--- src/rtl/alu_issue_if.sv ---
// Handshake, ALU and debug signals shared by the issue controller and its environment.
interface alu_issue_if;
    logic [31:0] instruction;
    logic        instr_valid;
    logic        instr_ready;
    logic [7:0]  operand1;
    logic [7:0]  operand2;
    logic [2:0]  aluop;
    logic [7:0]  aluresult;
    logic        zero;
    logic        done;
    logic        illegal;
    logic        zero_flag;
    logic [2:0]  dbg_addr;
    logic [7:0]  dbg_data;

    modport master (
        input  instruction, instr_valid, aluresult, zero, dbg_addr,
        output instr_ready, operand1, operand2, aluop, done, illegal, zero_flag, dbg_data
    );

    modport slave (
        output instruction, instr_valid, aluresult, zero, dbg_addr,
        input  instr_ready, operand1, operand2, aluop, done, illegal, zero_flag, dbg_data
    );
endinterface

--- src/rtl/alu_issue_ctrl.sv ---
// Issue controller for the 8-bit ALU: accepts one instruction, reads the register file,
// drives the ALU, waits a fixed settle time and writes the result back.
module alu_issue_ctrl #(
    parameter int unsigned ALU_WAIT  = 1,
    parameter int unsigned MULT_WAIT = 3
) (
    input  logic      clk,
    input  logic      reset,
    alu_issue_if.master bus
);
    localparam int unsigned DATA_W   = 8;
    localparam int unsigned REG_N    = 8;
    localparam int unsigned MAX_WAIT = (MULT_WAIT > ALU_WAIT) ? MULT_WAIT : ALU_WAIT;
    localparam int unsigned CNT_W    = (MAX_WAIT > 1) ? $clog2(MAX_WAIT) : 1;

    typedef enum logic [1:0] {S_IDLE, S_ISSUE, S_WAIT} state_t;

    state_t              state_q, state_d;
    logic [31:0]         instr_q, instr_d;
    logic [DATA_W-1:0]   op1_q, op1_d;
    logic [DATA_W-1:0]   op2_q, op2_d;
    logic [2:0]          aluop_q, aluop_d;
    logic [CNT_W-1:0]    cnt_q, cnt_d;
    logic                done_q, done_d;
    logic                illegal_q, illegal_d;
    logic                zflag_q, zflag_d;
    logic [DATA_W-1:0]   regs_q [REG_N];
    logic                wr_en;

    logic [7:0]          opc;
    logic [2:0]          dest;
    logic [DATA_W-1:0]   src1, src2, imm;

    assign opc  = instr_q[31:24];
    assign dest = instr_q[18:16];
    assign src1 = regs_q[instr_q[10:8]];
    assign src2 = regs_q[instr_q[2:0]];
    assign imm  = instr_q[7:0];

    // Next-state, decode and writeback control.
    always_comb begin
        state_d   = state_q;
        instr_d   = instr_q;
        op1_d     = op1_q;
        op2_d     = op2_q;
        aluop_d   = aluop_q;
        cnt_d     = cnt_q;
        done_d    = 1'b0;
        illegal_d = 1'b0;
        zflag_d   = zflag_q;
        wr_en     = 1'b0;

        unique case (state_q)
            S_IDLE: begin
                if (bus.instr_valid) begin
                    instr_d = bus.instruction;
                    state_d = S_ISSUE;
                end
            end
            S_ISSUE: begin
                state_d = S_WAIT;
                cnt_d   = CNT_W'(ALU_WAIT - 1);
                unique case (opc)
                    8'h00: begin aluop_d = 3'b000; op2_d = imm; end
                    8'h01: begin aluop_d = 3'b000; op2_d = src2; end
                    8'h02: begin aluop_d = 3'b001; op1_d = src1; op2_d = src2; end
                    8'h03: begin aluop_d = 3'b001; op1_d = src1; op2_d = DATA_W'(~src2 + 8'd1); end
                    8'h04: begin aluop_d = 3'b010; op1_d = src1; op2_d = src2; end
                    8'h05: begin aluop_d = 3'b011; op1_d = src1; op2_d = src2; end
                    8'h06: begin
                        aluop_d = 3'b110; op1_d = src1; op2_d = src2;
                        cnt_d   = CNT_W'(MULT_WAIT - 1);
                    end
                    8'h07: begin aluop_d = 3'b101; op1_d = src1; op2_d = imm; end
                    8'h08: begin aluop_d = 3'b111; op1_d = src1; op2_d = imm; end
                    default: begin
                        illegal_d = 1'b1;
                        state_d   = S_IDLE;
                    end
                endcase
            end
            S_WAIT: begin
                if (cnt_q == '0) begin
                    wr_en   = 1'b1;
                    zflag_d = bus.zero;
                    done_d  = 1'b1;
                    state_d = S_IDLE;
                end else begin
                    cnt_d = cnt_q - CNT_W'(1);
                end
            end
            default: state_d = S_IDLE;
        endcase
    end

    always_ff @(posedge clk) begin
        if (reset) begin
            state_q   <= S_IDLE;
            instr_q   <= '0;
            op1_q     <= '0;
            op2_q     <= '0;
            aluop_q   <= '0;
            cnt_q     <= '0;
            done_q    <= 1'b0;
            illegal_q <= 1'b0;
            zflag_q   <= 1'b0;
        end else begin
            state_q   <= state_d;
            instr_q   <= instr_d;
            op1_q     <= op1_d;
            op2_q     <= op2_d;
            aluop_q   <= aluop_d;
            cnt_q     <= cnt_d;
            done_q    <= done_d;
            illegal_q <= illegal_d;
            zflag_q   <= zflag_d;
        end
    end

    // Register file; ALURESULT is only sampled on the final WAIT edge.
    always_ff @(posedge clk) begin
        if (reset) begin
            for (int i = 0; i < int'(REG_N); i++) regs_q[i] <= '0;
        end else if (wr_en) begin
            regs_q[dest] <= bus.aluresult;
        end
    end

    assign bus.instr_ready = (state_q == S_IDLE) & ~reset;
    assign bus.operand1    = op1_q;
    assign bus.operand2    = op2_q;
    assign bus.aluop       = aluop_q;
    assign bus.done        = done_q;
    assign bus.illegal     = illegal_q;
    assign bus.zero_flag   = zflag_q;
    assign bus.dbg_data    = regs_q[bus.dbg_addr];
endmodule

--- src/flat_wrapper.sv ---
// flat-port wrapper written by rule: the top's interface ports become plain ports
module alu_issue_ctrl_flat 
#(
    parameter int unsigned ALU_WAIT  = 1,
    parameter int unsigned MULT_WAIT = 3
)
  (clk, reset, bus_instruction, bus_instr_valid, bus_aluresult, bus_zero, bus_dbg_addr, bus_instr_ready, bus_operand1, bus_operand2, bus_aluop, bus_done, bus_illegal, bus_zero_flag, bus_dbg_data);
  alu_issue_if bus_i ();
  input  logic clk;
  input  logic reset;
  input wire logic [$bits(bus_i.instruction)-1:0] bus_instruction;
  input wire logic [$bits(bus_i.instr_valid)-1:0] bus_instr_valid;
  input wire logic [$bits(bus_i.aluresult)-1:0] bus_aluresult;
  input wire logic [$bits(bus_i.zero)-1:0] bus_zero;
  input wire logic [$bits(bus_i.dbg_addr)-1:0] bus_dbg_addr;
  output wire logic [$bits(bus_i.instr_ready)-1:0] bus_instr_ready;
  output wire logic [$bits(bus_i.operand1)-1:0] bus_operand1;
  output wire logic [$bits(bus_i.operand2)-1:0] bus_operand2;
  output wire logic [$bits(bus_i.aluop)-1:0] bus_aluop;
  output wire logic [$bits(bus_i.done)-1:0] bus_done;
  output wire logic [$bits(bus_i.illegal)-1:0] bus_illegal;
  output wire logic [$bits(bus_i.zero_flag)-1:0] bus_zero_flag;
  output wire logic [$bits(bus_i.dbg_data)-1:0] bus_dbg_data;
  assign bus_i.instruction = bus_instruction;
  assign bus_i.instr_valid = bus_instr_valid;
  assign bus_i.aluresult = bus_aluresult;
  assign bus_i.zero = bus_zero;
  assign bus_i.dbg_addr = bus_dbg_addr;
  assign bus_instr_ready = bus_i.instr_ready;
  assign bus_operand1 = bus_i.operand1;
  assign bus_operand2 = bus_i.operand2;
  assign bus_aluop = bus_i.aluop;
  assign bus_done = bus_i.done;
  assign bus_illegal = bus_i.illegal;
  assign bus_zero_flag = bus_i.zero_flag;
  assign bus_dbg_data = bus_i.dbg_data;
  alu_issue_ctrl #(.ALU_WAIT(ALU_WAIT), .MULT_WAIT(MULT_WAIT)) u_core (.clk(clk), .reset(reset), .bus(bus_i));
endmodule
--- config.mk ---
export PLATFORM = asap7
export DESIGN_NAME = alu_issue_ctrl_flat
export DESIGN_NICKNAME = d
export VERILOG_FILES = /design/src/rtl/alu_issue_if.sv /design/src/rtl/alu_issue_ctrl.sv /design/src/flat_wrapper.sv
export SDC_FILE = /design/constraint.sdc
export NUM_CORES = 1
export LEC_CHECK = 0
export ABC_CLOCK_PERIOD_IN_PS = 535
export BUFFER_PORTS_ARGS = -buffer_cell BUFx4_ASAP7_75t_R
export CAP_MARGIN = 20
export CORE_MARGIN = 1
export CORE_UTILIZATION = 40
export CORNER = TC
export CTS_BUF_LIST = BUFx2_ASAP7_75t_R
export CTS_CLUSTER_DIAMETER = 30
export CTS_CLUSTER_SIZE = 10
export DETAILED_ROUTE_END_ITERATION = 16
export GPL_TIMING_DRIVEN = 0
export PLACE_DENSITY_LB_ADDON = 0.2
export SKIP_CTS_REPAIR_TIMING = 1
export SYNTH_ARGS = -nofsm -noshare
export SYNTH_HDL_FRONTEND = slang
export SYNTH_SLANG_ARGS = --single-unit
--- constraint.sdc ---
# times in ps, capacitances in fF
create_clock -name clk -period 535 [get_ports clk]
set_clock_uncertainty 5 [all_clocks]
set_input_delay 160.5 -clock clk [delete_from_list [all_inputs] [get_ports clk]]
set_output_delay 160.5 -clock clk [all_outputs]
set_load 1 [all_outputs]
==> out/metrics.yaml, run 1 <==
global_routing:
  track_usage_pct: 9.72
  grt_pass1_wl_microns: 3840
  grt_pass1_vias: 6709
  grt_max_degree: 17
  grt_overflow: 0
setup_path:
  crit_path_end_kind: "primary output"
  cp_slowest_cell: "OA211x2"
  worstRegToRegCells: 8
  startpoint: "bus_dbg_addr[0]"
  reg2reg_slack_ps: 180
  path_cells: "BUFx2 -> INVx2 -> BUFx4f -> NAND2x1 -> OA211x2 -> OR3x1 -> OA21x2 -> BUFx4"
  cp_max_fo: 10
  startpoint_type: "input pin"
  required_ps: 370
  worstSetupPathType: "input pin to primary output"
  cpPeakStageDelay_ps: 37
  cp.arrival_ps: 364
sta:
  worst_slack_ps: 5.04
  period_share_pct: 99.1
  hold_viol_final: 0
  timing.fmax_ghz: 1.89
  rsz0062_at_grt: "false"
  finalWorstPathRequiredPeriod_ps: 530
  worst_slew_pin_slew_ps: 64.2
  max_slew_margin_pct: 79.9
  drv_slew: 0
  setup_viol: 0
run:
  maxCapViolCount: 0
synth:
  synth_seq_cells: 115
  netlist.area_leader.share_pct: 33.5
  synth_cell_types: 30
  synthCells: 837
  ys_top_cells_by_area: "DFFHQNx1 33%, OA211x2 14%, NAND2x1 11%, OA21x2 9.0%, OAI21x1 8.1%"
  ys.warnings.count: 1
  synth_top_area_cell: "DFFHQNx1"
  synth.cell_area_sq_um: 100
  postSynthAreaPerCell_sq_um: 0.120
  yosysSeqAreaShare_pct: 33.5
  syn-num-nets: 884
min_path:
  worstHoldPathType: "flop to flop"
  worstHoldPathCells: 1
  holdCritStartpoint: "u_core.bus.aluop[1]"
route:
  viasPerCell: 7.51
  drc: 0
  routed_wl_microns: 2610
  routedWlPerCell_microns: 2.49
  dr.pass1.iters: 5
  vias: 7877
  ant_nets: 0
  drt-initial-drc-count: 182
clocking:
  clk_pin_slew_ps: 37
  numCtsBuffers: 17
  clk_latency_ps: 86
  cts_tree: "built"
  cts_htree_levels: 4
  clk_root_buffer_cell: "BUFx2"
  cts_buffer_depth: 2
  cts.sinks: 115
floorplanning:
  ios: 78
  start_util_pct: 40.6
  die-height_microns: 17.8
  die_area_sq_um: 318
  row_count: 58
  dieWidth_microns: 17.8
  core_sq_um: 247
placed_design:
  place_ws_ps: -21.5
  place_congestion: 0.607
  numPortBuffers: 64
  hpwl_microns: 2080
  place_inst: 1017
power:
  ir_drop_mv: 2.39
  p_leak_nw: 112
  cellPowerDensity_nw_per_um2: 5060
outcome:
  outcome: "finished, final reports clean"
cells_and_area:
  drive_above_1_share_pct: 41.8
  fin_cells: 1049
  syn2layout_area_growth_pct: 13.0
  n_antenna_cell: 0
  fin_nets: 967
Yosys cell counts:
master	n
AND5x1	1
XNOR2x1	2
DFFHQNx1	115
OA211x2	119
NAND3x1	1
AO22x1	2
AND2x2	6
BUFx2	62
BUFx6f	2
NAND2x1	121
AO22x2	2
OA21x2	88
BUFx12f	2
AOI211x1	3
OAI21x1	70
BUFx4f	1
AND4x1	2
BUFx3	5
NOR2x1	17
AO221x1	4
OR3x1	56
AO21x1	38
AND3x1	15
AO32x1	1
OR2x2	3
OAI22x1	1
OR4x1	2
AOI22x1	1
XNOR2x2	1
INVx1	94
power breakdown:
group | total [mW] | internal, mW | switching (mW)
clock network | 0.162 | 0.0478 | 0.114
registers | 0.272 | 0.264 | 0.00738
logic | 0.140 | 0.0679 | 0.0719
cell families (layout without fill, tap and decap cells):
| kind of cell | Yosys count | in the layout | share of synthesized area (%) |
|---|---|---|---|
| DFF | 115 | 115 | 33.5 |
| xor gates and xnor gates | 3 | 3 | 0.509 |
| AOI/OAI and AO/OA | 329 | 329 | 36.3 |
| and+or+nand+nor | 224 | 224 | 19.7 |
| buffers and inverters | 166 | 262 | 9.98 |
sequential cells by signal, indices dropped and copies added (netlist names), named ones only:
name                  flops
u_core.regs_q            64
u_core.instr_q           22
u_core.bus.operand1       8
u_core.bus.operand2       8
u_core.bus.aluop          3
u_core.cnt_q              2
u_core.state_q            2
u_core.bus.done           1
u_core.bus.illegal        1
u_core.bus.zero_flag      1
worst paths after layout:
kind / end
worst max-delay path: bus_dbg_data[5]
worst min register to register: u_core.bus.aluop[1]
worst min-delay path: u_core.bus.aluop[1]
worst max register to register: u_core.bus.operand2[5]
per-stage QoR:
step / utilization [%] / total power [mW] / area, sq um / hold slack (ps) / setup TNS (ps)
floorplan: - / 0.390 / 100 / 51.4 / 0
global placement: 44.6 / 0.422 / 110 / 53.6 / -146
detailed placement: 44.6 / 0.422 / 110 / 54.0 / -138
CTS: 45.8 / 0.575 / 113 / 52.9 / -141
global route: 45.9 / 0.592 / 113 / 54.1 / 0
finish: 45.9 / 0.573 / 113 / 51.8 / 0
critical path, delay by kind of cell:
kind,cells,cell delay [ps]
AOI/OAI and AO/OA,2,57
buffers and inverters,4,104
and+or+nand+nor,2,40
layout by cell type, fill, tap and decap left out, types with 3 or more instances in the layout:
cell type,n
NAND2x1,121
OA211x2,119
DFFHQNx1,115
INVx1,91
OA21x2,88
BUFx2,77
OAI21x1,70
BUFx4,64
OR3x1,56
AO21x1,38
NOR2x1,17
AND3x1,15
BUFx3,7
INVx2,6
AND2x2,6
INVx5,5
AO221x1,4
OR2x2,3
AOI211x1,3
metal layers:
layer | GRT usage (%) | wire length (microns) | vias up
M7 | 0 | 0 | -
M2 | 24.3 | 1110 | 4288
M1 | - | - | 3070
M4 | 2.30 | 202 | 59
M6 | 0 | 0 | 0
M5 | 1.81 | 50 | 2
M3 | 19.0 | 1250 | 458
final cells by class:
class                   instances  area, sq um
plain buffers                  72         5.96
clock buffers                  18         1.31
clock inverters                14         1.71
fillers                      1353          134
inverters                      94         4.16
multi-input cells             556         56.7
flip-flops and latches        115         33.5
well taps                     116         3.38
repair buffers                 64         6.53
No activity file was read; power rests on OpenSTA's default activity.
==> run 2, diff against run 1 <==
--- a/config.mk
+++ b/config.mk
@@ -5,7 +5,7 @@
 export SDC_FILE = /design/constraint.sdc
 export NUM_CORES = 1
 export LEC_CHECK = 0
-export ABC_CLOCK_PERIOD_IN_PS = 535
+export ABC_CLOCK_PERIOD_IN_PS = 526
 export BUFFER_PORTS_ARGS = -buffer_cell BUFx4_ASAP7_75t_R
 export CAP_MARGIN = 20
 export CORE_MARGIN = 1
@@ -16,6 +16,8 @@
 export CTS_CLUSTER_SIZE = 10
 export DETAILED_ROUTE_END_ITERATION = 16
 export GPL_TIMING_DRIVEN = 0
+export HOLD_SLACK_MARGIN = 10.0
+export MAX_ROUTING_LAYER = M5
 export PLACE_DENSITY_LB_ADDON = 0.2
 export SKIP_CTS_REPAIR_TIMING = 1
 export SYNTH_ARGS = -nofsm -noshare
==> constraint.sdc (replaced) <==
# times in ps, capacitances in fF
create_clock -name clk -period 526 [get_ports clk]
set_clock_uncertainty 5 [all_clocks]
set_input_delay 157.8 -clock clk [delete_from_list [all_inputs] [get_ports clk]]
set_output_delay 157.8 -clock clk [all_outputs]
set_load 1 [all_outputs]
==> out/metrics.yaml, run 2 (synthesis gave the netlist of run 1 again) <==
power:
  ir_drop_mv: 2.43  # was 2.39 mV
  power_mw: 0.584  # was 0.573 mW
  cellPowerDensity_nw_per_um2: 5150  # was 5060 nW/um^2
  p_leak_nw: 112  # about the same
floorplanning:
  row_count: 58  # unchanged
  ios: 78  # unchanged
  die_area_sq_um: 318  # unchanged
  core_sq_um: 247  # unchanged
  start_util_pct: 40.6  # unchanged
  dieWidth_microns: 17.8  # unchanged
  die-height_microns: 17.8  # unchanged
cells_and_area:
  largest_reg_flops: 64  # unchanged
  final_common_cell: "NAND2x1"  # unchanged
  regArea_sq_um: 33.5  # unchanged
  final_cell_mix: "121 x NAND2x1, 119 x OA211x2, 115 x DFFHQNx1, 91 x INVx1, 88 x OA21x2"  # unchanged
  fillCellCount: 1352  # was 1353
  regMostFlops: "u_core.regs_q"  # unchanged
  syn2layout_area_growth_pct: 13.0  # about the same
  fin_util_pct: 45.9  # about the same
  reg_top3: "u_core.regs_q (64), u_core.instr_q (22)"  # unchanged
  fin_cells: 1049  # unchanged
  drive_above_1_share_pct: 41.8  # unchanged
  n_antenna_cell: 0  # unchanged
  multiInputGateArea_sq_um: 56.7  # unchanged
  fin_nets: 967  # unchanged
global_routing:
  track_usage_pct: 12.7  # was 9.72%
  grt_overflow: 0  # unchanged
  grt_pass1_vias: 6708  # was 6709
  grt_pass1_wl_microns: 3840  # about the same
  grt_max_degree: 17  # unchanged
clocking:
  clk_root_buffer_cell: "BUFx2"  # unchanged
  clk_latency_ps: 85  # was 86 ps
  cts_tree: "built"  # unchanged
  cts.sinks: 115  # unchanged
  clk_pin_slew_ps: 37  # about the same
  numCtsBuffers: 17  # unchanged
  cts_htree_levels: 4  # unchanged
  cts_buffer_depth: 2  # unchanged
setup_path:
  path_cells: "BUFx4 -> INVx2 -> BUFx3 -> OA211x2 -> AO21x1 -> OA21x2 -> BUFx4"  # was BUFx2 -> INVx2 -> BUFx4f -> NAND2x1 -> OA211x2 -> OR3x1 -> OA21x2 -> BUFx4
  cp_slowest_cell: "OA211x2"  # unchanged
  cpPeakStageDelay_ps: 35  # was 37 ps
  worstSetupPathType: "input pin to primary output"  # unchanged
  crit_path_end_kind: "primary output"  # unchanged
  cp.arrival_ps: 361  # was 364 ps
  required_ps: 363  # was 370 ps
  cpMostUsedCell: "BUFx4"
  critPathTopFamily: "buffers and inverters"  # unchanged
  cp_num_buf_inv: 4  # unchanged
  cp_max_fo: 10  # unchanged
  startpoint_type: "input pin"  # unchanged
sta:
  finalWorstPathRequiredPeriod_ps: 524
  rsz0062_at_grt: "false"  # unchanged
  period_share_pct: 99.6
  worst_slew_pin_slew_ps: 63.6  # was 64.2 ps
  timing.fmax_ghz: 1.91
  drv_slew: 0  # unchanged
  whs_ps: 51.8  # about the same
  max_slew_margin_pct: 80.1  # was 79.9%
  setup_viol: 0  # unchanged
  hold_viol_final: 0  # unchanged
placed_design:
  numPortBuffers: 64  # unchanged
  place_inst: 1017  # unchanged
  place_congestion: 0.671  # was 0.607
  hpwl_microns: 2080  # unchanged
route:
  wl_m2_microns: 1130  # was 1110 microns
  drt-initial-drc-count: 172  # was 182
  viasPerCell: 7.46  # was 7.51
  drc: 0  # unchanged
  dr_wl_m4_microns: 185  # was 202 microns
  vias: 7830  # was 7877
  routed_wl_microns: 2600  # was 2610 microns
  routedWlPerCell_microns: 2.48  # was 2.49 microns
  routed.top_layer: "M5"
  dr.pass1.iters: 4  # was 5
  route.m3.wl_microns: 1240  # was 1250 microns
  ant_nets: 0  # unchanged
min_path:
  worstHoldPathType: "flop to flop"  # unchanged
run:
  maxCapViolCount: 0  # unchanged
outcome:
  outcome: "finished, final reports clean"  # unchanged
==> run 2: cell types whose count changed in the layout (fill, tap and decap cells not counted) <==
cell / before / now
INVx3: 2 / 3
INVx2: 6 / 5
==> run 2: layout make-up <==
class	instances	area share (%)
Buffer	72	5.26
Tap cell	116	2.99
Timing Repair Buffer	64	5.77
Sequential cell	115	29.6
Clock buffer	18	1.16
Multi-Input combinational cell	556	50.0
Inverter	94	3.68
Clock inverter	14	1.51
==> run 2: where the power goes <==
part	internal [mW]	switching, mW	total [mW]
Combinational	0.0691	0.0733	0.142
Clock	0.0486	0.116	0.165
Sequential	0.269	0.00752	0.276
==> run 2: metrics by stage <==
stage / instance area, sq um / setup slack (ps) / setup TNS (ps)
finish: 113 / 2.15 / 0
global route: 113 / 0.192 / 0
CTS: 113 / -25.7 / -172
detailed placement: 110 / -25.2 / -169
global placement: 110 / -26.4 / -176
floorplan: 100 / 24.5 / 0
==> run 2: layer usage <==
layer | global-route usage (%) | up-vias
M1 | - | 3070
M2 | 24.4 | 4240
M3 | 19.0 | 460
M4 | 2.17 | 60
M5 | 1.82 | 0
M6 | - | 0
M7 | - | -
==> run 2: path summary, 6_finish.rpt <==
path	startpoint	endpoint	slack (ps)	cells after the start
worst max-delay path	bus_dbg_addr[1]	bus_dbg_data[3]	2	7
worst min register to register	u_core.bus.aluop[1]	u_core.bus.aluop[1]	52	1
worst min-delay path	u_core.bus.aluop[1]	u_core.bus.aluop[1]	52	1
worst max register to register	flop	u_core.bus.operand2[7]	169	8
==> run 3, diff against run 2 <==
--- a/config.mk
+++ b/config.mk
@@ -8,6 +8,7 @@
 export ABC_CLOCK_PERIOD_IN_PS = 526
 export BUFFER_PORTS_ARGS = -buffer_cell BUFx4_ASAP7_75t_R
 export CAP_MARGIN = 20
+export CORE_ASPECT_RATIO = 1.1
 export CORE_MARGIN = 1
 export CORE_UTILIZATION = 40
 export CORNER = TC
==> out/metrics.yaml, run 3 (synthesis gave the netlist of run 1 again) <==
clocking:
  cts_tree: "built"  # unchanged
  cts_buffer_depth: 2  # unchanged
  numCtsBuffers: 17  # unchanged
  clk_pin_slew_ps: 38  # was 37 ps
  cts_htree_levels: 4  # unchanged
  clk_root_buffer_cell: "BUFx2"  # unchanged
  clk_latency_ps: 87  # was 85 ps
  cts.sinks: 115  # unchanged
cells_and_area:
  regMostFlops: "u_core.regs_q"  # unchanged
  fin_cells: 1054  # was 1049
  final_common_cell: "NAND2x1"  # unchanged
  largest_reg_flops: 64  # unchanged
  syn2layout_area_growth_pct: 12.6  # was 13.0%
  drive_above_1_share_pct: 41.7  # was 41.8%
  reg_top3: "u_core.regs_q (64), u_core.instr_q (22)"  # unchanged
  final_cell_mix: "121 x NAND2x1, 119 x OA211x2, 115 x DFFHQNx1, 91 x INVx1, 88 x OA21x2"  # unchanged
  n_antenna_cell: 0  # unchanged
  fin_nets: 967  # unchanged
  final_area_sq_um: 113  # about the same
min_path:
  worstHoldPathCells: 1  # unchanged
  holdCritStartpoint: "u_core.bus.aluop[1]"  # unchanged
  min_to: "u_core.bus.aluop[1]"  # unchanged
  worstHoldPathType: "flop to flop"  # unchanged
setup_path:
  startpoint_type: "input pin"  # unchanged
  reg2reg_slack_ps: 161  # was 169 ps
  worstSetupPathType: "input pin to primary output"  # unchanged
  required_ps: 363  # about the same
  worstRegToRegCells: 8  # unchanged
  cp.arrival_ps: 360  # was 361 ps
  reg2reg_to: "u_core.bus.operand2[7]"  # unchanged
  crit_path_end_kind: "primary output"  # unchanged
  cp_max_fo: 10  # unchanged
route:
  vias: 7873  # was 7830
  drt-initial-drc-count: 157  # was 172
  routedWlPerCell_microns: 2.55  # was 2.48 microns
  drc: 0  # unchanged
  dr.pass1.iters: 4  # unchanged
  viasPerCell: 7.47  # was 7.46
  routed_wl_microns: 2690  # was 2600 microns
  ant_nets: 0  # unchanged
floorplanning:
  die-height_microns: 18.6  # was 17.8 microns
  ios: 78  # unchanged
  dieWidth_microns: 17.1  # was 17.8 microns
  row_count: 61  # was 58
  die_area_sq_um: 318  # about the same
  core_sq_um: 248  # was 247 sq um
  start_util_pct: 40.4  # was 40.6%
sta:
  timing.fmax_ghz: 1.91  # about the same
  worst_slew_pin_slew_ps: 71.7  # was 63.6 ps
  setup_viol: 0  # unchanged
  hold_viol_final: 0  # unchanged
  drv_slew: 0  # unchanged
  period_share_pct: 99.3  # was 99.6%
  max_slew_margin_pct: 77.6  # was 80.1%
  rsz0062_at_grt: "false"  # unchanged
  finalWorstPathRequiredPeriod_ps: 522  # was 524 ps
power:
  cellPowerDensity_nw_per_um2: 5120  # was 5150 nW/um^2
  p_leak_nw: 112  # about the same
  ir_drop_mv: 1.77  # was 2.43 mV
global_routing:
  grt_overflow: 0  # unchanged
  grt_util_m4_pct: 2.37  # was 2.17%
  top_usage_layer: "M2"  # unchanged
  grt_pass1_wl_microns: 3940  # was 3840 microns
  m3_usage_pct: 20.7  # was 19.0%
  grt_pass1_vias: 6865  # was 6708
  grt_max_degree: 17  # unchanged
  use_m2_pct: 24.3  # was 24.4%
  track_usage_pct: 13.3  # was 12.7%
run:
  maxCapViolCount: 0  # unchanged
placed_design:
  place_congestion: 0.700  # was 0.671
  numPortBuffers: 64  # unchanged
  placed_cell_area_sq_um: 110  # about the same
  hpwl_microns: 2110  # was 2080 microns
  place_inst: 1023  # was 1017
outcome:
  outcome: "finished, final reports clean"  # unchanged
[run 3: changes by cell type in the layout (fill, tap and decap cells not counted)]
cell          before  now
CKINVDCx5p33       2    0
INVx4              0    2
INVx5              5    1
INVx2              5    6
INVx3              3    4
INVx6              2    3
[run 3: cell type report]
cell class	count	area, sq um
Fill cell	1384	135
Multi-Input combinational cell	556	56.7
Sequential cell	115	33.5
Timing Repair Buffer	64	6.53
Buffer	72	5.96
Inverter	94	4.17
Tap cell	122	3.56
Clock buffer	18	1.31
Clock inverter	13	1.08
[run 3: critical path, cell delays in order]
cell and delay (ps):
BUFx4 24, INVx2 23, BUFx3 34, OA211x2 36, AO21x1 28, OA21x2 26
BUFx4 25
[run 3: report_power, final]
| part | switching, mW | leakage [nW] | total (mW) | internal (mW) |
|---|---|---|---|---|
| combinational | 0.0741 | 84.1 | 0.143 | 0.0691 |
| sequential | 0.00756 | 25.4 | 0.276 | 0.269 |
| clock | 0.112 | 2.46 | 0.158 | 0.0453 |
| total | 0.194 | 112 | 0.577 | 0.383 |
[run 3: worst max path at each step]
stage                                from              end  slack, ps  cells after the start
final                     bus_dbg_addr[1]  bus_dbg_data[3]          4                      7
after CTS                 bus_dbg_addr[1]  bus_dbg_data[3]        -24                      7
after floorplan           bus_dbg_addr[0]  bus_dbg_data[1]         25                      7
after global placement    bus_dbg_addr[1]  bus_dbg_data[5]        -24                      7
after detailed placement  bus_dbg_addr[1]  bus_dbg_data[3]        -23                      7
after global routing      bus_dbg_addr[1]  bus_dbg_data[3]        0.2                      7
[run 3: per-stage QoR]
step	utilization [%]	worst slack (ps)	hold WS, ps	TNS [ps]	power [mW]
finish	45.5	3.57	52.1	0	0.577
CTS	45.4	-23.6	52.7	-160	0.577
global placement	44.5	-24.1	53.4	-161	0.430
detailed placement	44.5	-23.4	53.9	-156	0.430
floorplan	-	24.5	51.4	0	0.397
global route	45.5	0.178	55.2	0	0.594
[run 3: per-layer routing]
metal | wire, microns | up-vias
M7 | 0 | -
M6 | 0 | 0
M5 | 77 | 0
M4 | 210 | 67
M3 | 1310 | 458
M2 | 1090 | 4279
M1 | - | 3069
